<file path="config.mk">
export PLATFORM = asap7
export DESIGN_NAME = instruction_encoder
export DESIGN_NICKNAME = d
export VERILOG_FILES = /design/src/rtl/isa_pkg.sv /design/src/rtl/instr_pack.sv /design/src/rtl/instruction_encoder.sv
export SDC_FILE = /design/constraint.sdc
export NUM_CORES = 1
export LEC_CHECK = 0
export ABC_CLOCK_PERIOD_IN_PS = 1005
export BUFFER_PORTS_ARGS = -buffer_cell BUFx4_ASAP7_75t_R
export CAP_MARGIN = 15
export CORE_MARGIN = 1
export CORE_UTILIZATION = 30
export CORNER = WC
export DETAILED_ROUTE_END_ITERATION = 16
export PLACE_DENSITY_LB_ADDON = 0.25
export SYNTH_ARGS = -nofsm -noshare
export SYNTH_HDL_FRONTEND = slang
export SYNTH_SLANG_ARGS = --single-unit
export TNS_END_PERCENT = 30
</file>
<file path="constraint.sdc">
# times in ps, capacitances in fF
create_clock -name clk -period 1005 [get_ports clk]
set_input_delay 201 -clock clk [delete_from_list [all_inputs] [get_ports clk]]
set_output_delay 201 -clock clk [all_outputs]
set_load 0.5 [all_outputs]
</file>
<file path="src/rtl/isa_pkg.sv">
// isa_pkg: opcode constants, instruction field positions and encoder FSM state type,
// shared by the encoder and the decoder.
package isa_pkg;
  localparam logic [5:0] OP_ADD  = 6'd1;
  localparam logic [5:0] OP_SUB  = 6'd2;
  localparam logic [5:0] OP_ADDI = 6'd3;
  localparam logic [5:0] OP_LW   = 6'd4;
  localparam logic [5:0] OP_SW   = 6'd5;
  localparam logic [5:0] OP_AND  = 6'd6;
  localparam logic [5:0] OP_OR   = 6'd7;
  localparam logic [5:0] OP_NOR  = 6'd8;
  localparam logic [5:0] OP_BEQ  = 6'd9;
  localparam logic [5:0] OP_BNE  = 6'd10;
  localparam logic [5:0] OP_SLT  = 6'd11;
  localparam logic [5:0] OP_EOF  = 6'd12;
  localparam int OPC_LSB = 26;
  localparam int RS_LSB  = 21;
  localparam int RT_LSB  = 16;
  localparam int RD_LSB  = 11;
  localparam int IMM_LSB = 0;
  localparam logic [31:0] EOF_WORD = {OP_EOF, 26'b0};
  typedef enum logic [1:0] {IDLE, LOAD, DONE} state_t;
endpackage

</file>
<file path="src/rtl/instr_pack.sv">
// instr_pack: combinational field-to-word formatting and opcode legality check.
module instr_pack
  import isa_pkg::*;
(
  input  logic [5:0]  opcode,
  input  logic [4:0]  rs,
  input  logic [4:0]  rt,
  input  logic [4:0]  rd,
  input  logic [15:0] imm,
  output logic [31:0] word,
  output logic        legal,
  output logic        is_eof
);
  logic r_type, i_type;
  logic [31:0] base;
  always_comb begin
    r_type = opcode inside {OP_ADD, OP_SUB, OP_AND, OP_OR, OP_NOR, OP_SLT};
    i_type = opcode inside {OP_ADDI, OP_LW, OP_SW, OP_BEQ, OP_BNE};
    is_eof = opcode == OP_EOF;
    legal = r_type || i_type || is_eof;
    base = (32'(opcode) << OPC_LSB) | (32'(rs) << RS_LSB) | (32'(rt) << RT_LSB);
    word = r_type ? base | (32'(rd) << RD_LSB) :
           i_type ? base | (32'(imm) << IMM_LSB) :
           is_eof ? EOF_WORD : '0;
  end
endmodule

</file>
<file path="src/rtl/instruction_encoder.sv">
// instruction_encoder: packs instruction fields into words and writes them to instruction memory.
// Define ENCODER_CHECKSUM_EN to add a running XOR checksum output.
module instruction_encoder
  import isa_pkg::*;
#(
  parameter int          DEPTH     = 64,
  parameter logic [31:0] BASE_ADDR = 32'h0
) (
  input  logic        clk,
  input  logic        reset,
  input  logic        start,
  input  logic        in_valid,
  output logic        in_ready,
  input  logic [5:0]  in_opcode,
  input  logic [4:0]  in_rs,
  input  logic [4:0]  in_rt,
  input  logic [4:0]  in_rd,
  input  logic [15:0] in_imm,
  output logic        mem_we,
  output logic [31:0] mem_addr,
  output logic [31:0] mem_wdata,
  output logic        done,
  output logic        err_opcode,
  output logic        err_full,
  output logic [8:0]  word_count
`ifdef ENCODER_CHECKSUM_EN
  ,
  output logic [31:0] checksum
`endif
);
  localparam logic [8:0] DEPTH_W = 9'(DEPTH);
  state_t state, next_state;
  logic [31:0] word, wr_word;
  logic legal, is_eof, xfer, clr, at_last, trunc;
  instr_pack u_pack (
    .opcode(in_opcode),
    .rs(in_rs),
    .rt(in_rt),
    .rd(in_rd),
    .imm(in_imm),
    .word(word),
    .legal(legal),
    .is_eof(is_eof)
  );
  always_comb begin
    in_ready = state == LOAD;
    xfer = in_valid && in_ready;
    clr = start && state != LOAD;
    at_last = word_count == DEPTH_W - 9'd1;
    trunc = at_last && !is_eof;
    wr_word = trunc ? EOF_WORD : word;
    next_state = clr ? LOAD : (xfer && legal && (is_eof || at_last)) ? DONE : state;
  end
  always_ff @(posedge clk or negedge reset)
    if (!reset) state <= IDLE;
    else state <= next_state;
  always_ff @(posedge clk or negedge reset)
    if (!reset) begin
      mem_we <= 1'b0;
      mem_addr <= BASE_ADDR;
      mem_wdata <= '0;
      done <= 1'b0;
      err_opcode <= 1'b0;
      err_full <= 1'b0;
      word_count <= '0;
    end else begin
      mem_we <= xfer && legal;
      if (clr) begin
        mem_addr <= BASE_ADDR;
        done <= 1'b0;
        err_opcode <= 1'b0;
        err_full <= 1'b0;
        word_count <= '0;
      end else begin
        if (state == DONE) done <= 1'b1;
        if (xfer && !legal) err_opcode <= 1'b1;
        if (xfer && legal) begin
          mem_addr <= BASE_ADDR + {21'b0, word_count, 2'b00};
          mem_wdata <= wr_word;
          word_count <= word_count == DEPTH_W ? word_count : word_count + 9'd1;
          if (trunc) err_full <= 1'b1;
        end
      end
    end
`ifdef ENCODER_CHECKSUM_EN
  always_ff @(posedge clk or negedge reset)
    if (!reset) checksum <= '0;
    else if (clr) checksum <= '0;
    else if (xfer && legal) checksum <= checksum ^ wr_word;
`endif
endmodule

</file>
==> flow_summary.yaml, run 1 <==
setup_path:
  end_kind: "flop"
  cp_slowest_cell: "INVx3"
  worstSetupStartpointType: "primary input"
  path_cells: "BUFx4 > OR4x1 > OA211x2 > NAND2x2 > INVx3 > OA21x2 > AO221x1"
  slowest_delay_ps: 104
  worstSetupPathType: "in2reg"
  arrival_ps: 708
  crit_fanout: 41
  worst_ep_required_time_ps: 1087
detailed_routing:
  m3WireLength_microns: 510
  route.m4.wl_microns: 92
  vias: 3353
  drt-total-wl_mm: 1.05
  wl_m2_microns: 382
  drc_errors: 0
  drtIter0Drc: 83
  viasPerCell: 6.21
  firstDrtPassIters: 3
  ant_nets: 0
  wl_per_cell_microns: 1.95
pwr:
  power_uw: 119
  power_leakage_nw: 657
  powerDensity_mw_per_mm2: 2130
  ir_drop_mv: 0.640
global_routing:
  grt_usage_pct: 6.54
  grt_max_degree: 55
  grt_overflow: 0
  grt_pass1_wl_mm: 1.61
  grt_pass1_vias: 3241
clock_network:
  hold_buffers: 0
  postCtsSetupRepairBufs: 0
  root_buffer: "BUFx4"
  h-tree-depth: 2
  clk_latency_ps: 87
  cts_buffer_depth: 2
  clk_pin_slew_ps: 44
  tritoncts: "built"
  ctsResizeCount: 0
  clkSinkCount: 54
  numCtsBuffers: 5
logic_synthesis:
  yosys.area_share.simple_pct: 19.3
  ys_seq_area_share_pct: 47.3
  synth_area_leader_cell: "DFFASRHQNx1"
  synthAdderAreaFrac_pct: 0
  syn_area_per_cell_sq_um: 0.136
  ys_seq_elements: 54
  syn-instance-count: 319
  ys_types: 34
  synth_area_leaders: "DFFASRHQNx1 (47%), AND4x1 (6.6%), INVx1 (6.3%)"
  synth_compound_area_share_pct: 17.1
  yosys.area_share.xor_xnor_pct: 0.741
  synth_comb_area_leader: "simple AND/OR/NAND/NOR gates"
  syn_area_sq_um: 43.3
  synth_top_area_share_pct: 47.3
  yosys_warnings: 1
job:
  drv_cap: 0
run_status:
  outcome: "complete, no violations"
layout:
  num_antenna_cells: 0
  final_common_cell: "BUFx4"
  regArea_sq_um: 20.5
  nets: 492
  layout-drive-gt1-share_pct: 33.0
  fill_cells: 762
  multi_input_area_sq_um: 16.1
  final_cell_mix: "BUFx4 (98), INVx1 (62), DFFASRHQNx1 (54), TIEHIx1 (54), AND4x1 (28)"
  syn2layout_area_growth_pct: 29.1
place:
  dp_hpwl_microns: 792
  gp_congestion: 0.548
  port-buffer-count: 93
sta:
  min_period_ps: 625
  fmax_mhz: 1600
  relSlewSlack_pct: 38.1
  hold_viol: 0
  slew_violations: 0
  skew_ps: 6.50
  setup_tns_ps: 0
  period_share_pct: 62.2
  worst_slew_pin_slew_ps: 198
  rsz0062_at_grt: "false"
  hold_ws_ps: 82.2
  setup_violations: 0
floorplanning:
  start_util_pct: 30.5
  core-area_sq_um: 142
  die-area_sq_um: 196
  die_h_microns: 14.0
  ios: 119
  dieWidth_microns: 14.0
  rows: 44
worst_hold_path:
  hold_class: "reg2reg"
[cells in the mapped netlist, drive strengths merged]
cell / n
AND5: 2
DFFASRHQN: 54
TIELO: 1
BUF: 46
NOR2: 7
OA31: 1
OA21: 7
AND4: 28
OAI22: 1
AO221: 1
OR5: 2
AO21: 27
XNOR2: 1
OR4: 6
AO22: 5
INV: 63
OR3: 16
XOR2: 1
NAND2: 8
OR2: 2
OAI21: 13
OA211: 5
TIEHI: 1
AND3: 10
AND2: 3
NOR3: 2
AO32: 6
[through the flow]
step | instances | utilization (%) | worst slack (ps) | instance area, sq um
finish | 540 | 39.4 | 380 | 55.9
global route | 540 | 39.4 | 369 | 55.9
floorplan | 396 | - | 452 | 46.7
CTS | 540 | 39.4 | 388 | 55.9
global placement | 532 | 38.7 | 299 | 54.9
detailed placement | 532 | 38.7 | 292 | 54.9
[power breakdown]
| group | internal [mW] | leakage, nW | total [mW] | switching (mW) |
|---|---|---|---|---|
| Sequential | 0.0431 | 107 | 0.0494 | 0.00619 |
| Clock | 0.0139 | 17.8 | 0.0296 | 0.0157 |
| Combinational | 0.0228 | 532 | 0.0399 | 0.0166 |
| Total | 0.0798 | 657 | 0.119 | 0.0385 |
[state kept, by name (all words and copies together), names as in the netlist]
name        cells
word_count      9
done            1
mem_addr        9
err_full        1
err_opcode      1
state           2
mem_we          1
mem_wdata      30
[final timing paths]
path	from	end	slack (ps)	cells past startpoint
worst max-delay path	in_opcode[2]	mem_wdata[29]	380	7
worst min-delay path	done	done	82	1
worst max register to register	state[0]	word_count[8]	446	6
worst min register to register	done	done	82	1
max in group asynchronous	reset	mem_addr[3]	806	1
min in group asynchronous	reset	mem_wdata[7]	143	1
[kinds of logic (layout without fill, tap and decap cells)]
group,after synthesis,count (layout)
flip-flops,54,54
AND/OR/NAND/NOR,86,86
AO/OA/AOI/OAI,66,66
XOR/XNOR,2,2
other,2,79
buffers and inverters,109,165
[cell type report]
type                            instances  area share (%)
Sequential cell                        54            36.6
Clock buffer                            7            1.64
Timing Repair Buffer                   94            17.1
Clock inverter                          1           0.130
Multi-Input combinational cell        154            28.7
Tie cell                               79            6.18
Inverter                               63            4.98
Tap cell                               88            4.59
[worst max-delay path: cells and delay by family]
| kind | cells | cell delay, ps |
|---|---|---|
| compound gates | 3 | 180 |
| simple gates | 2 | 155 |
| buf+inv | 2 | 149 |
[per-layer routing]
layer  global-route usage (%)  part of all wire (%)  vias to the layer above
M1                          -                     -                     1230
M2                       13.9                    36                     1822
M3                       12.9                    48                      220
M4                       2.32                   8.7                       81
M5                       2.87                   6.5                        0
M6                          0                     0                        0
M7                          0                     0                        -
Note: power is estimated with default switching activity, not from simulation.
==> inputs of run 2 (changes only) <==
Settings changed: ABC_CLOCK_PERIOD_IN_PS 1005 to 652.
Clock period 1005 ps to 652 ps, I/O delays scaled along.
==> run 2 against run 1 <==
Compared with the run above: routed wire length up 0.47%; sequential power up 54%; cell count up 0.19%; clock-buffer cell count unchanged; worst setup slack worse by 230 ps; final area down 0.31%; die area unchanged; clock skew down 1.4 ps.
==> flow_summary.yaml, run 2 (synthesized netlist as in run 1, its figures left out) <==
run_status:
  outcome: "complete, no violations"
clock_network:
  h-tree-depth: 2
  ctsResizeCount: 0
  postCtsSetupRepairBufs: 0
  clkSinkCount: 54
  hold_buffers: 0
  root_buffer: "BUFx4"
  cts_buffer_depth: 2
  clk_latency_ps: 85
  tritoncts: "built"
  clk_pin_slew_ps: 43
  numCtsBuffers: 5
floorplanning:
  die-area_sq_um: 196
  die_h_microns: 14.0
  core-area_sq_um: 142
  rows: 44
  dieWidth_microns: 14.0
  ios: 119
  start_util_pct: 30.5
setup_path:
  end_kind: "flop"
  worst_ep_required_time_ps: 733
  path_cells: "OR4x1 > OR3x1 > OR4x2 > AND4x1 > AO21x2"
  slowest_delay_ps: 136
  worstSetupPathType: "reg2reg"
  cp_slowest_cell: "DFFASRHQNx1"
  crit_path_start: "word_count[1]"
  regToRegStartpoint: "word_count[1]"
  crit_fanout: 24
  worstSetupStartpointType: "flop"
  arrival_ps: 584
layout:
  syn2layout_area_growth_pct: 28.7
  regMostFlops: "mem_wdata"
  num_antenna_cells: 0
  top_regs: "mem_wdata: 30 flops, mem_addr: 9 flops, word_count: 9 flops"
  nets: 493
  layout-drive-gt1-share_pct: 33.1
  largest_reg_flops: 30
  fill_cells: 778
  final_common_cell: "BUFx4"
  final_cell_mix: "BUFx4 (98), INVx1 (62), DFFASRHQNx1 (54), TIEHIx1 (54), AND4x1 (28)"
pwr:
  powerDensity_mw_per_mm2: 3130
  power_leakage_nw: 652
  ir_drop_mv: 0.806
  power_uw: 175
global_routing:
  grt_max_degree: 55
  grt_overflow: 0
  grt_pass1_vias: 3226
  grt_pass1_wl_mm: 1.63
  grt_usage_pct: 6.55
place:
  gp_congestion: 0.549
  port-buffer-count: 93
  dp_hpwl_microns: 786
sta:
  period_share_pct: 77.1
  fmax_mhz: 1990
  slew_violations: 0
  min_period_ps: 502
  setup_tns_ps: 0
  rsz0062_at_grt: "false"
  setup_violations: 0
  skew_ps: 5.10
  hold_viol: 0
  relSlewSlack_pct: 38.5
  worst_slew_pin_slew_ps: 197
detailed_routing:
  wl_m2_microns: 388
  drt-total-wl_mm: 1.06
  drtIter0Drc: 110
  m3WireLength_microns: 482
  firstDrtPassIters: 4
  wl_per_cell_microns: 1.96
  route.m4.wl_microns: 97
  vias: 3388
  ant_nets: 0
  drc_errors: 0
  viasPerCell: 6.26
worst_hold_path:
  hold_class: "in2async"
job:
  drv_cap: 0
run 2: changes by cell type in the layout (fill, tap and decap cells not counted), sizes merged:
cell | previous run | this run
BUF | 101 | 102
run 2: area by class of cell:
class,count,area (sq um),share of cell area (%)
multi-input combinational,154,16.1,28.8
clock buffer,7,0.656,1.18
timing repair buffer,95,9.65,17.3
tap,88,2.57,4.60
inverter,63,2.78,5.00
sequential,54,20.5,36.7
tie,79,3.46,6.20
clock inverter,1,0.0729,0.131
run 2: metal layers:
| layer | share of wire (%) | vias up | track usage (%) |
|---|---|---|---|
| M6 | 0 | 0 | 0 |
| M7 | 0 | - | 0 |
| M4 | 9.2 | 90 | 2.13 |
| M2 | 37 | 1836 | 14.2 |
| M3 | 46 | 228 | 12.5 |
| M5 | 8.5 | 2 | 3.37 |
| M1 | - | 1232 | - |
run 2: worst max-delay path, delay by kind of cell, from the launching register on:
family	cells	cell delay, ps
AND/OR/NAND/NOR	4	313
flip-flops	1	136
AO/OA/AOI/OAI	1	38
run 2: final timing paths:
kind	end	slack (ps)	cells past startpoint
min in group clk	done	82	3
max in group asynchronous	word_count[4]	520	1
hold / removal	mem_wdata[21]	75	1
setup reg to reg	mem_wdata[19]	150	5
hold reg to reg	done	83	1
setup / recovery	mem_wdata[19]	150	5
run 2: where the power goes:
part           leakage (nW)  total, mW  internal [mW]  switching, mW
sequential              107     0.0761         0.0664        0.00961
combinational           534     0.0611         0.0352         0.0254
clock                  11.2     0.0373         0.0138         0.0236
total                   652      0.175          0.115         0.0586
run 2: through the flow:
stage | hold WS [ps] | setup WS, ps | cell area, sq um | util [%] | std cells
final | 75.4 | 150 | 55.7 | 39.3 | 541
after global routing | 76.4 | 148 | 55.7 | 39.3 | 541
after CTS | 80.1 | 161 | 55.7 | 39.3 | 541
after detailed placement | 83.7 | 104 | 55.0 | 38.8 | 533
after global placement | 82.9 | 105 | 55.0 | 38.8 | 533
after floorplan | 79.1 | 169 | 46.7 | - | 396
